[src/rtl/backlight_mode_ctrl.sv]
`default_nettype none
// ============================================================================
// Module   : backlight_mode_ctrl
// Brief    : Key/DIP mode sequencer with vsync-aligned commit and brightness
//            ramp. Optional macro VSYNC_TIMEOUT_EN adds a vsync-loss commit.
// Revision : 1.0 - initial release
// ============================================================================
module backlight_mode_ctrl #(
    parameter int CLK_FREQ_HZ    = 50000000,
    parameter int LONG_PRESS_MS  = 1000,
    parameter int RAMP_STEP_CYC  = 50000,
    parameter int BRIGHT_MIN     = 16,
    parameter int FIXED_BRIGHT   = 255,
    parameter int VS_TIMEOUT_CYC = 5000000
) (
    input  logic       I_clk,
    input  logic       I_rst_n,
    input  logic       I_vsync,
    input  logic       I_key_rms_n,
    input  logic       I_key_max_n,
    input  logic       I_key_ave_n,
    input  logic       I_key_cor_n,
    input  logic       I_zonal_en,
    input  logic       I_auto_bright,
    input  logic [7:0] I_bright,
    output logic [1:0] O_gray_mode,
    output logic [1:0] O_sub_mode,
    output logic [1:0] O_led_mode,
    output logic [7:0] O_global_bright,
    output logic       O_ramp_busy,
    output logic       O_cfg_update
);

    localparam int c_long_cyc = CLK_FREQ_HZ / 1000 * LONG_PRESS_MS;
    localparam int c_hold_w   = $clog2(c_long_cyc + 1);
    localparam int c_step_w   = $clog2(RAMP_STEP_CYC + 1);

    localparam logic [c_hold_w-1:0] c_long_v    = c_hold_w'(c_long_cyc);
    localparam logic [c_step_w-1:0] c_step_last = c_step_w'(RAMP_STEP_CYC - 1);
    localparam logic [7:0]          c_fixed     = 8'(FIXED_BRIGHT);
    localparam logic [7:0]          c_bmin      = 8'(BRIGHT_MIN);
    localparam logic [1:0]          c_idx_cor   = 2'd3;

    typedef enum logic [1:0] {
        K_IDLE     = 2'd0,
        K_HOLD     = 2'd1,
        K_WAIT_REL = 2'd2
    } key_state_t;

    typedef enum logic [0:0] {
        R_IDLE = 1'b0,
        R_RAMP = 1'b1
    } ramp_state_t;

    // ---------------- vsync synchroniser and rise detect ----------------
    logic r_vs_meta, r_vs_sync, r_vs_prev;
    logic w_vs_rise, w_commit_evt;

    always_ff @(posedge I_clk or negedge I_rst_n) begin
        if (!I_rst_n) begin
            r_vs_meta <= 1'b0;
            r_vs_sync <= 1'b0;
            r_vs_prev <= 1'b0;
        end else begin
            r_vs_meta <= I_vsync;
            r_vs_sync <= r_vs_meta;
            r_vs_prev <= r_vs_sync;
        end
    end

    assign w_vs_rise = r_vs_sync & ~r_vs_prev;

`ifdef VSYNC_TIMEOUT_EN
    localparam int c_to_w = $clog2(VS_TIMEOUT_CYC + 1);
    localparam logic [c_to_w-1:0] c_to_last = c_to_w'(VS_TIMEOUT_CYC);

    logic [c_to_w-1:0] r_to_cnt;
    logic              w_to_strobe;

    assign w_to_strobe = (r_to_cnt == c_to_last);

    always_ff @(posedge I_clk or negedge I_rst_n) begin
        if (!I_rst_n)
            r_to_cnt <= '0;
        else if (w_vs_rise || w_to_strobe)
            r_to_cnt <= '0;
        else
            r_to_cnt <= r_to_cnt + 1'b1;
    end

    assign w_commit_evt = w_vs_rise | w_to_strobe;
`else
    assign w_commit_evt = w_vs_rise;
`endif

    // ---------------- key tracker ----------------
    // Key index doubles as the gray code it stages: 0 RMS, 1 Max, 2 Ave, 3 Cor.
    logic [3:0]          w_key_n, r_key_n_prev, w_key_fall;
    logic [1:0]          w_fall_idx, r_trk;
    logic [c_hold_w-1:0] r_hold_cnt;
    key_state_t          r_k_state, w_k_next;
    logic                w_trk_load, w_trk_pressed, w_stage_gray, w_stage_sub;

    assign w_key_n    = {I_key_cor_n, I_key_ave_n, I_key_max_n, I_key_rms_n};
    assign w_key_fall = r_key_n_prev & ~w_key_n;

    always_comb begin
        w_fall_idx = 2'd3;
        if (w_key_fall[2]) w_fall_idx = 2'd2;
        if (w_key_fall[1]) w_fall_idx = 2'd1;
        if (w_key_fall[0]) w_fall_idx = 2'd0;
    end

    assign w_trk_pressed = ~w_key_n[r_trk];

    always_comb begin
        w_k_next     = r_k_state;
        w_trk_load   = 1'b0;
        w_stage_gray = 1'b0;
        w_stage_sub  = 1'b0;
        case (r_k_state)
            K_IDLE: begin
                if (|w_key_fall) begin
                    w_trk_load = 1'b1;
                    w_k_next   = K_HOLD;
                end
            end
            K_HOLD: begin
                if (r_trk == c_idx_cor && r_hold_cnt == c_long_v) begin
                    w_stage_sub = 1'b1;
                    w_k_next    = K_WAIT_REL;
                end else if (!w_trk_pressed) begin
                    w_stage_gray = 1'b1;
                    w_k_next     = K_IDLE;
                end
            end
            K_WAIT_REL: begin
                if (!w_trk_pressed)
                    w_k_next = K_IDLE;
            end
            default: w_k_next = K_IDLE;
        endcase
    end

    always_ff @(posedge I_clk or negedge I_rst_n) begin
        if (!I_rst_n) begin
            r_k_state    <= K_IDLE;
            r_key_n_prev <= 4'hF;
            r_trk        <= 2'd0;
            r_hold_cnt   <= '0;
        end else begin
            r_k_state    <= w_k_next;
            r_key_n_prev <= w_key_n;
            if (w_trk_load) begin
                r_trk      <= w_fall_idx;
                r_hold_cnt <= '0;
            end else if (r_k_state == K_HOLD && r_hold_cnt != c_long_v) begin
                r_hold_cnt <= r_hold_cnt + 1'b1;
            end
        end
    end

    // ---------------- staging and frame commit ----------------
    logic [1:0] r_pend_gray, r_pend_sub, w_led_new;
    logic       r_pend_flag, w_do_commit;
    logic [7:0] r_target, w_target_new;

    always_comb begin
        w_led_new = 2'b01;
        if (!I_zonal_en)
            w_led_new = 2'b00;
        else if (I_auto_bright)
            w_led_new = 2'b10;
        else if (r_pend_sub[1])
            w_led_new = 2'b11;
    end

    assign w_target_new = (w_led_new == 2'b10) ? ((I_bright < c_bmin) ? c_bmin : I_bright)
                                               : c_fixed;
    assign w_do_commit  = w_commit_evt & (r_pend_flag | (w_led_new != O_led_mode));

    // Stage writes follow the commit so a same-cycle stage survives into the next frame.
    always_ff @(posedge I_clk or negedge I_rst_n) begin
        if (!I_rst_n) begin
            O_gray_mode  <= 2'b01;
            O_sub_mode   <= 2'b11;
            O_led_mode   <= 2'b00;
            O_cfg_update <= 1'b0;
            r_pend_gray  <= 2'b01;
            r_pend_sub   <= 2'b11;
            r_pend_flag  <= 1'b0;
            r_target     <= c_fixed;
        end else begin
            O_cfg_update <= 1'b0;
            if (w_do_commit) begin
                O_gray_mode  <= r_pend_gray;
                O_sub_mode   <= r_pend_sub;
                O_led_mode   <= w_led_new;
                O_cfg_update <= 1'b1;
                r_pend_flag  <= 1'b0;
            end
            if (w_stage_gray) begin
                r_pend_gray <= r_trk;
                r_pend_flag <= 1'b1;
            end
            if (w_stage_sub) begin
                r_pend_sub  <= r_pend_sub + 2'd1;
                r_pend_flag <= 1'b1;
            end
            if (w_commit_evt)
                r_target <= w_target_new;
        end
    end

    // ---------------- brightness ramp ----------------
    ramp_state_t         r_r_state, w_r_next;
    logic [c_step_w-1:0] r_step_cnt;
    logic                w_step_now;

    always_comb begin
        w_r_next   = r_r_state;
        w_step_now = 1'b0;
        case (r_r_state)
            R_IDLE: begin
                if (r_target != O_global_bright)
                    w_r_next = R_RAMP;
            end
            R_RAMP: begin
                if (r_target == O_global_bright)
                    w_r_next = R_IDLE;
                else if (r_step_cnt == c_step_last)
                    w_step_now = 1'b1;
            end
            default: w_r_next = R_IDLE;
        endcase
    end

    always_ff @(posedge I_clk or negedge I_rst_n) begin
        if (!I_rst_n) begin
            r_r_state       <= R_IDLE;
            r_step_cnt      <= '0;
            O_global_bright <= c_fixed;
        end else begin
            r_r_state <= w_r_next;
            if (r_r_state == R_IDLE || w_step_now)
                r_step_cnt <= '0;
            else
                r_step_cnt <= r_step_cnt + 1'b1;
            if (w_step_now) begin
                if (r_target > O_global_bright)
                    O_global_bright <= O_global_bright + 8'd1;
                else
                    O_global_bright <= O_global_bright - 8'd1;
            end
        end
    end

    assign O_ramp_busy = (r_r_state == R_RAMP);

endmodule
`default_nettype wire

[config.mk]
export PLATFORM = asap7
export DESIGN_NAME = backlight_mode_ctrl
export DESIGN_NICKNAME = d
export VERILOG_FILES = /design/src/rtl/backlight_mode_ctrl.sv
export SDC_FILE = /design/constraint.sdc
export NUM_CORES = 1
export LEC_CHECK = 0
export BUFFER_PORTS_ARGS = -buffer_cell BUFx2_ASAP7_75t_R
export CORE_MARGIN = 2
export CORE_UTILIZATION = 57
export CORNER = TC
export DETAILED_ROUTE_END_ITERATION = 8
export PLACE_DENSITY = 0.87
export SYNTH_ARGS = -nofsm -noshare
export SYNTH_HDL_FRONTEND = slang
export SYNTH_SLANG_ARGS = --single-unit
[constraint.sdc]
# times in ps, capacitances in fF
create_clock -name I_clk -period 429 [get_ports I_clk]
set_clock_uncertainty 10 [all_clocks]
set_input_delay 21.45 -clock I_clk [delete_from_list [all_inputs] [get_ports I_clk]]
set_output_delay 21.45 -clock I_clk [all_outputs]
set_load 5 [all_outputs]
==> results of run 1 <==
cell usage in the layout (no fill, tap or decap), types with 18 or more instances in the layout:
| cell | count |
|---|---|
| BUFx2 | 94 |
| DFFASRHQNx1 | 82 |
| TIEHIx1 | 82 |
| INVx1 | 59 |
| AND3x1 | 31 |
| NAND2x1 | 28 |
| AND2x2 | 25 |
| OR3x1 | 24 |
| XNOR2x2 | 23 |
| AO21x1 | 23 |
| OR2x2 | 18 |
critical path, delay by kind of cell (launching register included):
kind                       cells  cell delay, ps
AOI/OAI and AO/OA              3              92
DFF                            1              81
adders and majority gates      1              31
xor gates and xnor gates       2              67
and+or+nand+nor                4             124
repair_timing:
action	4_1_cts	5_1_grt
setup buffers	0	0
hold buffers	53	0
hold endpoints to repair	52	0
gates resized for setup	0	0
per-layer routing:
layer	up-vias	share of wire (%)
M1	1720	-
M2	2525	32
M3	347	55
M4	40	9.7
M5	0	2.8
M6	0	0
M7	-	0
Yosys cell counts (2+ instances only):
| library cell | count | area, um2 |
|---|---|---|
| DFFASRHQNx1 | 82 | 31.08 |
| INVx1 | 59 | 2.581 |
| AND3x1 | 31 | 2.712 |
| NAND2x1 | 28 | 2.449 |
| AND2x2 | 25 | 2.187 |
| OR3x1 | 24 | 2.100 |
| AO21x1 | 23 | 2.012 |
| XNOR2x2 | 23 | 3.689 |
| OR2x2 | 18 | 1.575 |
| OR4x1 | 16 | 1.633 |
| BUFx2 | 12 | 0.8748 |
| XOR2x2 | 11 | 1.764 |
| AND4x1 | 9 | 0.9185 |
| OA21x2 | 9 | 0.9185 |
| NOR2x1 | 8 | 0.6998 |
| OAI21x1 | 8 | 0.9331 |
| AOI21x1 | 7 | 0.8165 |
| AOI22x1 | 7 | 1.021 |
| OA211x2 | 6 | 0.6998 |
| AO32x1 | 4 | 0.4666 |
| OR5x1 | 4 | 0.4666 |
| AND5x1 | 3 | 0.3499 |
| AND2x4 | 2 | 0.2916 |
| OAI22x1 | 2 | 0.2916 |
metrics by stage:
| step | cell area [um2] | setup slack, ps |
|---|---|---|
| final | 78.06 | 12.65 |
| after global routing | 78.06 | 5.289 |
| after CTS | 78.06 | 18.34 |
| after detailed placement | 72.46 | 20.90 |
| after global placement | 72.46 | 32.20 |
| after floorplan | 67.46 | 18.65 |
cells by family after synthesis:
| logic type | synth area share, % |
|---|---|
| compound gates | 12.43 |
| xor+xnor | 8.805 |
| fa+ha+maj | 0.3193 |
| buf+inv | 5.497 |
| flops | 48.63 |
| other cells | 0.06843 |
| simple gates | 24.25 |
power groups by stage:
| stage | combinational [mW] | clock, mW | sequential [mW] |
|---|---|---|---|
| after detailed placement | 0.137 | 0 | 0.207 |
| after CTS | 0.147 | 0.119 | 0.201 |
| after global placement | 0.135 | 0 | 0.206 |
| after floorplan | 0.111 | 0 | 0.205 |
| final | 0.148 | 0.119 | 0.201 |
| after global routing | 0.156 | 0.126 | 0.203 |
worst paths after layout:
check | from | to | slack (ps) | cells after the start
max | O_global_bright[2]$_DFFE_PN1P_ | O_global_bright[6]$_DFFE_PN1P_ | 13 | 10
min | I_bright[7] | r_target[7]$_DFFE_PN1P_ | 3 | 6
max in group asynchronous | I_rst_n | r_pend_flag$_DFFE_PN0P_ | 278 | 5
min in group asynchronous | I_rst_n | O_global_bright[0]$_DFFE_PN1P_ | 7 | 4
max reg2reg | O_global_bright[2]$_DFFE_PN1P_ | O_global_bright[6]$_DFFE_PN1P_ | 13 | 10
min reg2reg | r_vs_meta$_DFF_PN0_ | r_vs_sync$_DFF_PN0_ | 34 | 1
cell type report:
cell class / count / area (um2) / area share, %
repair buffers: 100 / 7.523 / 9.638
clock buffers: 10 / 0.7290 / 0.9339
tie cells: 82 / 3.587 / 4.595
inverters: 60 / 2.639 / 3.381
multi-input cells: 275 / 29.28 / 37.50
flip-flops and latches: 82 / 31.08 / 39.82
clock inverters: 6 / 1.006 / 1.289
well taps: 76 / 2.216 / 2.839
flip-flops by register name, summed over array words and instances, names as in the netlist, 2 cells and up:
name / cells
r_hold_cnt: 26
r_step_cnt: 16
O_global_bright: 8
r_target: 8
r_key_n_prev: 4
O_gray_mode: 2
O_led_mode: 2
O_sub_mode: 2
r_k_state: 2
r_pend_gray: 2
r_pend_sub: 2
r_trk: 2
==> qor.csv, run 1 <==
stage;metric;value;unit
outcome;outcome;finished, final reports clean;
grt;first-pass GRT wire length;2.074;mm
synthesis;syn avg cell area;0.1486;um2
cts;clock-pin slew on the worst setup and hold paths;46;ps
power_and_ir_drop;Leak;58.63;nW
worst_setup_path;Crit. End Element;flop;
timing;worst-margin pin slew;164.6;ps
grt;GR peak layer;M3;
timing;Max Freq;2.402;GHz
worst_setup_path;slowest library cell on the worst path;DFFASRHQNx1;
route;DR iter-0 viols;133;
synthesis;sequential share of the synthesized area;48.63;%
power_and_ir_drop;Comb pwr share;31.7;%
placed_design;GPL Wtd Cong;0.5269;
cells_and_area;synthesis-to-finish area growth;22.13;%
grt;gr ovfl total;0;
timing;Final Cycle Share;97.05;%
route;vias per cell;6.703;
grt;vias in the first global route;4308;
hold_path;hold crit path type;in -> reg;
worst_setup_path;Critical Path RT;479;ps
die;die width;14.59;um
worst_setup_path;CP Max Fanout;4;
timing;Final TNS setup;0;ps
cts;TritonCTS clock tree;built;
placed_design;post-DP HPWL;824.8;um
grt;gr usage total;7.311;%
power_and_ir_drop;VDD IR max;3178;uV
cts;Sink Count;82;
power_and_ir_drop;net switching power;0.1926;mW
cells_and_area;Layout Cells excl Fill;691;
timing;Slew Limit Fails;0;
route;routed wl M4;123;um
route;routed wl M3;701;um
route;via count;4632;
power_and_ir_drop;clock power share;25.4;%
cells_and_area;Core Util, Final;72.25;%
synthesis;Post-Synthesis Cell Area;63.92;um2
die;chip height;14.59;um
grt;grt M2 use;15.42;%
placed_design;Cells after DPL;622;
timing;Fin. Hold Viols;0;
synthesis;yosys warns;1;
route;DR DRC count;0;
worst_setup_path;CP cell instances;XNOR2x2 > AND2x2 > AO32x1 > AO21x1 > AND2x2 > FAx1 > AND3x1 > AND5x1 > OA21x2 > XNOR2x2;
power_and_ir_drop;Tot Pwr;0.4683;mW
cts;Skew-Pair Late Insertion Delay;71;ps
synthesis;Synth async-reset ratio;100.0;%
synthesis;Post-Synthesis Cells;430;
synthesis;unique cell type count in the Yosys netlist;33;
cells_and_area;fill count;425;
power_and_ir_drop;register share of total power;43.0;%
timing;WHS;2.772;ps
route;antenna viol nets, final;0;
cts;Clock Tree Root;BUFx2;
timing;setup violators final;0;
grt;M3 GRT Util;16.31;%
power_and_ir_drop;sw frac;41.12;%
synthesis;ys flop type;DFFASRHQNx1;
die;FP Rows;38;
worst_setup_path;worst setup path class;reg -> reg;
flow_run;max-cap viol count;0;
route;final wirelength;1.272;mm
worst_setup_path;CP startpoint kind;flop;
cells_and_area;n_diodes;0;
cts;total CTS buffers;9;
cts;CTS H-tree lvls;3;
cts;Longest Clk Path Bufs;2;
placed_design;port bufs;32;
timing;unrepaired setup endpoints after global routing;false;
grt;largest net degree at the start of global routing;36;
grt;M4 Use GR;2.018;%
worst_setup_path;CP peak stage delay;81;ps
worst_setup_path;CP arrival;466;ps
power_and_ir_drop;Cell Int Power;0.2757;mW
die;I/O pins;33;
timing;Final min period;416.3;ps
route;routed wire length per instance;1.841;um
cells_and_area;fraction of layout cells with a size suffix above 1;34.80;%
cells_and_area;nets;628;
route;drt first pass iters;4;
power_and_ir_drop;Pwr Density;5999;nW/um2
die;Die Area;212.8;um2
route;wl on M2;410;um
timing;Max-slew headroom;48.56;%
synthesis;post-synthesis register bit count;82;
die;core area;108.0;um2
die;Starting Density;59.16;%
Power figures use the tool's default switching activity.
==> run 2: changes to the inputs <==
CELL_PAD_IN_SITES_DETAIL_PLACEMENT = 0   (was default)
CELL_PAD_IN_SITES_GLOBAL_PLACEMENT = 1   (was default)
CORE_UTILIZATION = 50   (was 57)
PLACE_DENSITY = 0.91   (was 0.87)
==> qor.csv, run 2 (synthesis gave the netlist of run 1 again) <==
stage;metric;value;unit;change
hold_path;Hold Startpoint;I_bright[2];;was I_bright[7]
route;antenna viol nets, final;0;;unchanged
route;drt first pass iters;3;;was 4
hold_path;hold crit path type;in -> reg;;unchanged
timing;Fin. Hold Viols;0;;unchanged
timing;setup violators final;0;;unchanged
placed_design;worst slack, placed;11.75;ps;was 20.90 ps
cts;Longest Clk Path Bufs;2;;unchanged
route;wl on M2;425;um;was 410 um
timing;Final TNS setup;0;ps;unchanged
placed_design;DP Area;72.73;um2;was 72.46 um2
worst_setup_path;CP cell instances;XNOR2x2 > AND2x2 > AO32x1 > AO21x1 > AND2x2 > FAx1 > INVx1 > AND5x1 > OA21x2 > OA21x2 > XNOR2x2;;was XNOR2x2 > AND2x2 > AO32x1 > AO21x1 > AND2x2 > FAx1 > AND3x1 > AND5x1 > OA21x2 > XNOR2x2
cells_and_area;max FFs per register;26;;unchanged
die;core area;124.3;um2;was 108.0 um2
worst_setup_path;CP startpoint kind;flop;;unchanged
die;Starting Density;51.41;%;was 59.16%
placed_design;port bufs;32;;unchanged
die;Die Area;234.3;um2;was 212.8 um2
cts;clock-pin slew on the worst setup and hold paths;27;ps;was 46 ps
cells_and_area;synthesis-to-finish area growth;22.47;%;was 22.13%
grt;gr usage total;6.217;%;was 7.311%
cells_and_area;Core Util, Final;62.96;%;was 72.25%
timing;WHS;2.399;ps;was 2.772 ps
die;die width;15.31;um;was 14.59 um
cts;Clock Tree Root;BUFx4;;was BUFx2
timing;worst-margin pin slew;129.8;ps;was 164.6 ps
cells_and_area;most frequent cells in the layout;DFFASRHQNx1, TIEHIx1, BUFx2, INVx1, AND3x1;;was BUFx2, DFFASRHQNx1, TIEHIx1, INVx1, AND3x1
worst_setup_path;CP peak stage delay;74;ps;was 81 ps
route;final wirelength;1.145;mm;was 1.272 mm
route;DR DRC count;0;;unchanged
die;chip height;15.31;um;was 14.59 um
cts;Skew-Pair Late Insertion Delay;66;ps;was 71 ps
timing;Final min period;414.5;ps;was 416.3 ps
flow_run;max-cap viol count;0;;unchanged
cells_and_area;fraction of layout cells with a size suffix above 1;34.80;%;unchanged
worst_setup_path;register-to-register setup slack;15;ps;was 13 ps
power_and_ir_drop;Pwr Density;6224;nW/um2;was 5999 nW/um2
outcome;outcome;finished, final reports clean;;unchanged
placed_design;Cells after DPL;629;;was 622
cells_and_area;n_diodes;0;;unchanged
grt;first-pass GRT wire length;1.934;mm;was 2.074 mm
route;routed wl M3;592;um;was 701 um
cells_and_area;Layout Cells excl Fill;697;;was 691
route;via count;4460;;was 4632
route;DR iter-0 viols;113;;was 133
worst_setup_path;Reg-to-Reg Start;O_global_bright[2]$_DFFE_PN1P_;;unchanged
grt;largest net degree at the start of global routing;30;;was 36
placed_design;post-DP HPWL;809.7;um;was 824.8 um
timing;Max-slew headroom;59.45;%;was 48.56%
worst_setup_path;CP Max Fanout;4;;unchanged
power_and_ir_drop;Leak;59.82;nW;was 58.63 nW
timing;Slew Limit Fails;0;;unchanged
die;FP Rows;41;;was 38
cells_and_area;post-route cell area;78.28;um2;was 78.06 um2
cts;total CTS buffers;9;;unchanged
route;routed wl M4;86;um;was 123 um
worst_setup_path;slowest library cell on the worst path;DFFASRHQNx1;;unchanged
cts;TritonCTS clock tree;built;;unchanged
cells_and_area;Largest Register;r_hold_cnt;;unchanged
cells_and_area;largest registers;r_hold_cnt: 26 flops, r_step_cnt: 16 flops;;unchanged
grt;gr ovfl total;0;;unchanged
route;vias per cell;6.399;;was 6.703
worst_setup_path;Crit. End Element;flop;;unchanged
cts;Sink Count;82;;unchanged
timing;final worst setup slack;14.54;ps;was 12.65 ps
die;I/O pins;33;;unchanged
timing;unrepaired setup endpoints after global routing;false;;unchanged
power_and_ir_drop;Tot Pwr;0.4872;mW;was 0.4683 mW
worst_setup_path;Critical Path RT;467;ps;was 479 ps
worst_setup_path;CP arrival;453;ps;was 466 ps
cts;CTS H-tree lvls;3;;unchanged
placed_design;GPL Wtd Cong;0.5000;;was 0.5269
timing;Max Freq;2.413;GHz;was 2.402 GHz
route;routed wire length per instance;1.643;um;was 1.841 um
worst_setup_path;Critical Path Start;O_global_bright[2]$_DFFE_PN1P_;;unchanged
worst_setup_path;worst setup path class;reg -> reg;;unchanged
grt;vias in the first global route;4299;;was 4308
power_and_ir_drop;VDD IR max;4822;uV;was 3178 uV
timing;Final Cycle Share;96.61;%;was 97.05%
cells_and_area;nets;628;;unchanged
run 2: cell count changes in the layout (fill, tap and decap cells not counted), sizes merged:
| cell | before | now |
|---|---|---|
| CKINVDC | 2 | 0 |
| BUF | 110 | 111 |
| INV | 64 | 65 |
run 2: layout make-up:
type                    instances  area, um2
clock buffers                  11      1.268
well taps                      82      2.391
flip-flops and latches         82      31.08
clock inverters                 5     0.4520
fillers                       626      46.06
inverters                      60      2.639
repair buffers                100      7.582
multi-input cells             275      29.28
tie cells                      82      3.587
run 2: path summary, 6_finish.rpt:
check / depth (start not counted) / to
min: 5 / r_target[2]$_DFFE_PN1P_
max reg2reg: 11 / O_global_bright[6]$_DFFE_PN1P_
min reg2reg: 1 / r_vs_sync$_DFF_PN0_
max: 11 / O_global_bright[6]$_DFFE_PN1P_
max in group asynchronous: 5 / r_hold_cnt[14]$_DFFE_PN0P_
min in group asynchronous: 4 / O_global_bright[7]$_DFFE_PN1P_
run 2: per-layer routing:
| metal | global-route usage, % | share of wire [%] |
|---|---|---|
| M3 | 13.15 | 52 |
| M4 | 1.990 | 7.5 |
| M6 | 0 | 0 |
| M7 | 0 | 0 |
| M5 | 2.022 | 3.5 |
| M2 | 13.14 | 37 |
run 2: where the power goes:
| part | switching [mW] | internal [mW] | total, mW |
|---|---|---|---|
| clock network | 0.0816 | 0.0594 | 0.141 |
| registers | 0.0194 | 0.182 | 0.201 |
| logic | 0.0828 | 0.0619 | 0.145 |
| total | 0.184 | 0.303 | 0.487 |
run 2: critical path, delay by kind of cell (launching register included):
family | cells | cell delay (ps)
buffers and inverters | 1 | 23
AOI/OAI and AO/OA | 4 | 108
and+or+nand+nor | 3 | 77
DFF | 1 | 74
xor gates and xnor gates | 2 | 72
adders and majority gates | 1 | 31
run 2: what timing repair did:
item / CTS / global route
resized for setup: 0 / 0
endpoints found under the hold margin: 43 / 0
hold buffers: 49 / 0
setup buffers: 0 / 3
setup endpoints to repair: 0 / 1
==> run 3: changes to the inputs <==
SETUP_SLACK_MARGIN = 40.0   (was default)
==> qor.csv, run 3 (synthesis gave the netlist of run 1 again) <==
stage;metric;value;unit;change
outcome;outcome;finished, final reports clean;;unchanged
timing;Final TNS setup;0;ps;unchanged
route;antenna viol nets, final;0;;unchanged
die;Die Area;234.3;um2;unchanged
flow_run;max-cap viol count;0;;unchanged
worst_setup_path;Reg-to-Reg Start;r_target[6]$_DFFE_PN1P_;;was O_global_bright[2]$_DFFE_PN1P_
grt;vias in the first global route;4235;;was 4299
worst_setup_path;FF-to-FF path depth;11;;unchanged
cts;CTS H-tree lvls;3;;unchanged
die;Starting Density;51.41;%;unchanged
timing;WHS;6.994;ps;was 2.399 ps
cells_and_area;Largest Register;r_hold_cnt;;unchanged
cts;total CTS buffers;9;;unchanged
cts;Clock Tree Root;BUFx4;;unchanged
cells_and_area;max FFs per register;26;;unchanged
worst_setup_path;Critical Path Start;r_target[6]$_DFFE_PN1P_;;was O_global_bright[2]$_DFFE_PN1P_
die;chip height;15.31;um;unchanged
cts;Sink Count;82;;unchanged
cells_and_area;synthesis-to-finish area growth;24.25;%;was 22.47%
route;final wirelength;1.137;mm;was 1.145 mm
die;FP Rows;41;;unchanged
power_and_ir_drop;Pwr Density;6176;nW/um2;was 6224 nW/um2
route;drt first pass iters;2;;was 3
route;vias per cell;6.336;;was 6.399
timing;Final min period;385.1;ps;was 414.5 ps
cells_and_area;Core Util, Final;63.87;%;was 62.96%
cts;clock-pin slew on the worst setup and hold paths;23;ps;was 27 ps
grt;first-pass GRT wire length;1.889;mm;was 1.934 mm
timing;Max Freq;2.597;GHz;was 2.413 GHz
cells_and_area;nets;638;;was 628
cells_and_area;most frequent cells in the layout;DFFASRHQNx1, TIEHIx1, BUFx2, INVx1, BUFx3;;was DFFASRHQNx1, TIEHIx1, BUFx2, INVx1, AND3x1
route;DR iter-0 viols;113;;unchanged
timing;Final Cycle Share;89.77;%;was 96.61%
power_and_ir_drop;VDD IR max;3690;uV;was 4822 uV
placed_design;post-DP HPWL;794;um;was 809.7 um
route;DR DRC count;0;;unchanged
cells_and_area;largest registers;r_hold_cnt: 26 flops, r_step_cnt: 16 flops;;unchanged
cells_and_area;post-route cell area;79.42;um2;was 78.28 um2
worst_setup_path;CP arrival;421;ps;was 453 ps
worst_setup_path;critical path depth;11;;unchanged
cts;Longest Clk Path Bufs;2;;unchanged
worst_setup_path;Critical Path RT;465;ps;was 467 ps
placed_design;GPL Wtd Cong;0.5009;;was 0.5000
grt;gr ovfl total;0;;unchanged
route;via count;4473;;was 4460
grt;gr usage total;6.070;%;was 6.217%
worst_setup_path;CP peak stage delay;68;ps;was 74 ps
die;die width;15.31;um;unchanged
timing;setup violators final;0;;unchanged
cts;Skew-Pair Late Insertion Delay;64;ps;was 66 ps
worst_setup_path;worst flop-to-flop path endpoint;O_global_bright[2]$_DFFE_PN1P_;;was O_global_bright[6]$_DFFE_PN1P_
worst_setup_path;slowest library cell on the worst path;DFFASRHQNx1;;unchanged
timing;Max-slew headroom;49.88;%;was 59.45%
cts;TritonCTS clock tree;built;;unchanged
cells_and_area;n_diodes;0;;unchanged
placed_design;DP Area;72.62;um2;was 72.73 um2
worst_setup_path;CP bufs+invs;2;;was 1
worst_setup_path;CP cell instances;XNOR2x2 > AND2x2 > AO32x1 > AO21x2 > AND2x4 > FAx1 > INVx1 > BUFx3 > AO21x1 > AND3x1 > XNOR2x2;;was XNOR2x2 > AND2x2 > AO32x1 > AO21x1 > AND2x2 > FAx1 > INVx1 > AND5x1 > OA21x2 > OA21x2 > XNOR2x2
worst_setup_path;CP startpoint kind;flop;;unchanged
timing;Slew Limit Fails;0;;unchanged
timing;Fin. Hold Viols;0;;unchanged
worst_setup_path;family with the most delay on the worst path;compound AO/OA/AOI/OAI gates;;unchanged
worst_setup_path;Crit. End Element;flop;;unchanged
die;core area;124.3;um2;unchanged
worst_setup_path;CP Max Fanout;3;;was 4
route;routed wire length per instance;1.610;um;was 1.643 um
cells_and_area;fraction of layout cells with a size suffix above 1;36.86;%;was 34.80%
worst_setup_path;Worst Setup EP;O_global_bright[2]$_DFFE_PN1P_;;was O_global_bright[6]$_DFFE_PN1P_
placed_design;port bufs;32;;unchanged
timing;worst-margin pin slew;160.4;ps;was 129.8 ps
hold_path;hold crit path type;in -> reg;;unchanged
worst_setup_path;worst setup path class;reg -> reg;;unchanged
die;I/O pins;33;;unchanged
worst_setup_path;most frequent CP cell;XNOR2x2;;
worst_setup_path;register-to-register setup slack;44;ps;was 15 ps
grt;largest net degree at the start of global routing;40;;was 30
power_and_ir_drop;Leak;62.88;nW;was 59.82 nW
timing;unrepaired setup endpoints after global routing;true;;was false
[run 3: tightest hold or removal path: stages]
cell	delay (ps)
BUFx2	15
BUFx2	17
BUFx2	18
NAND2x1	13
AOI22x1	11
[run 3: routing by layer]
| layer | vias to the layer above | wire, um | global-route usage (%) |
|---|---|---|---|
| M5 | 0 | 45 | 1.776 |
| M2 | 2488 | 420 | 13.08 |
| M7 | - | 0 | 0 |
| M6 | 0 | 0 | 0 |
| M4 | 37 | 85 | 2.228 |
| M3 | 208 | 586 | 12.55 |
| M1 | 1740 | - | - |
[run 3: report_power, final]
| part | switching, mW | internal, mW | total (mW) |
|---|---|---|---|
| registers | 0.0183 | 0.182 | 0.200 |
| clock network | 0.0729 | 0.0686 | 0.141 |
| logic | 0.0838 | 0.0646 | 0.148 |
| total | 0.175 | 0.315 | 0.490 |
[run 3: area by class of cell]
class | instances | area (um2)
clock buffer | 14 | 1.618
clock inverter | 1 | 0.08748
fill | 621 | 44.92
inverter | 60 | 2.726
multi-input combinational | 275 | 29.36
sequential | 82 | 31.08
tap | 82 | 2.391
tie | 82 | 3.587
timing repair buffer | 110 | 8.558
[run 3: stage by stage]
stage          setup slack (ps)  power [mW]  instances
3_3_place_gp              16.57      0.3422        627
6_report                  43.89      0.4905        706
3_5_place_dp              8.341      0.3433        627
2_1_floorplan             29.18      0.3158        511
5_1_grt                   35.50      0.5094        706
4_1_cts                   40.23      0.4893        700
[run 3: worst min-delay path by stage]
stage           startpoint                             end  depth (start not counted)
2_1_floorplan      I_rst_n  O_global_bright[0]$_DFFE_PN1P_                          0
3_3_place_gp       I_vsync             r_vs_meta$_DFF_PN0_                          1
3_5_place_dp       I_vsync             r_vs_meta$_DFF_PN0_                          1
4_1_cts        I_key_max_n       r_key_n_prev[1]$_DFF_PN1_                          4
5_1_grt        I_bright[3]         r_target[3]$_DFFE_PN1P_                          5
6_report       I_bright[3]         r_target[3]$_DFFE_PN1P_                          5
[run 3: timing repair]
action / 4_1_cts / 5_1_grt
pin swaps: 11 / 9
setup buffers: 13 / 5
cloned: 0 / 0
hold buffers: 45 / 1
resized for setup: 3 / 1
setup endpoints to repair: 4 / 6
endpoints found under the hold margin: 48 / 1
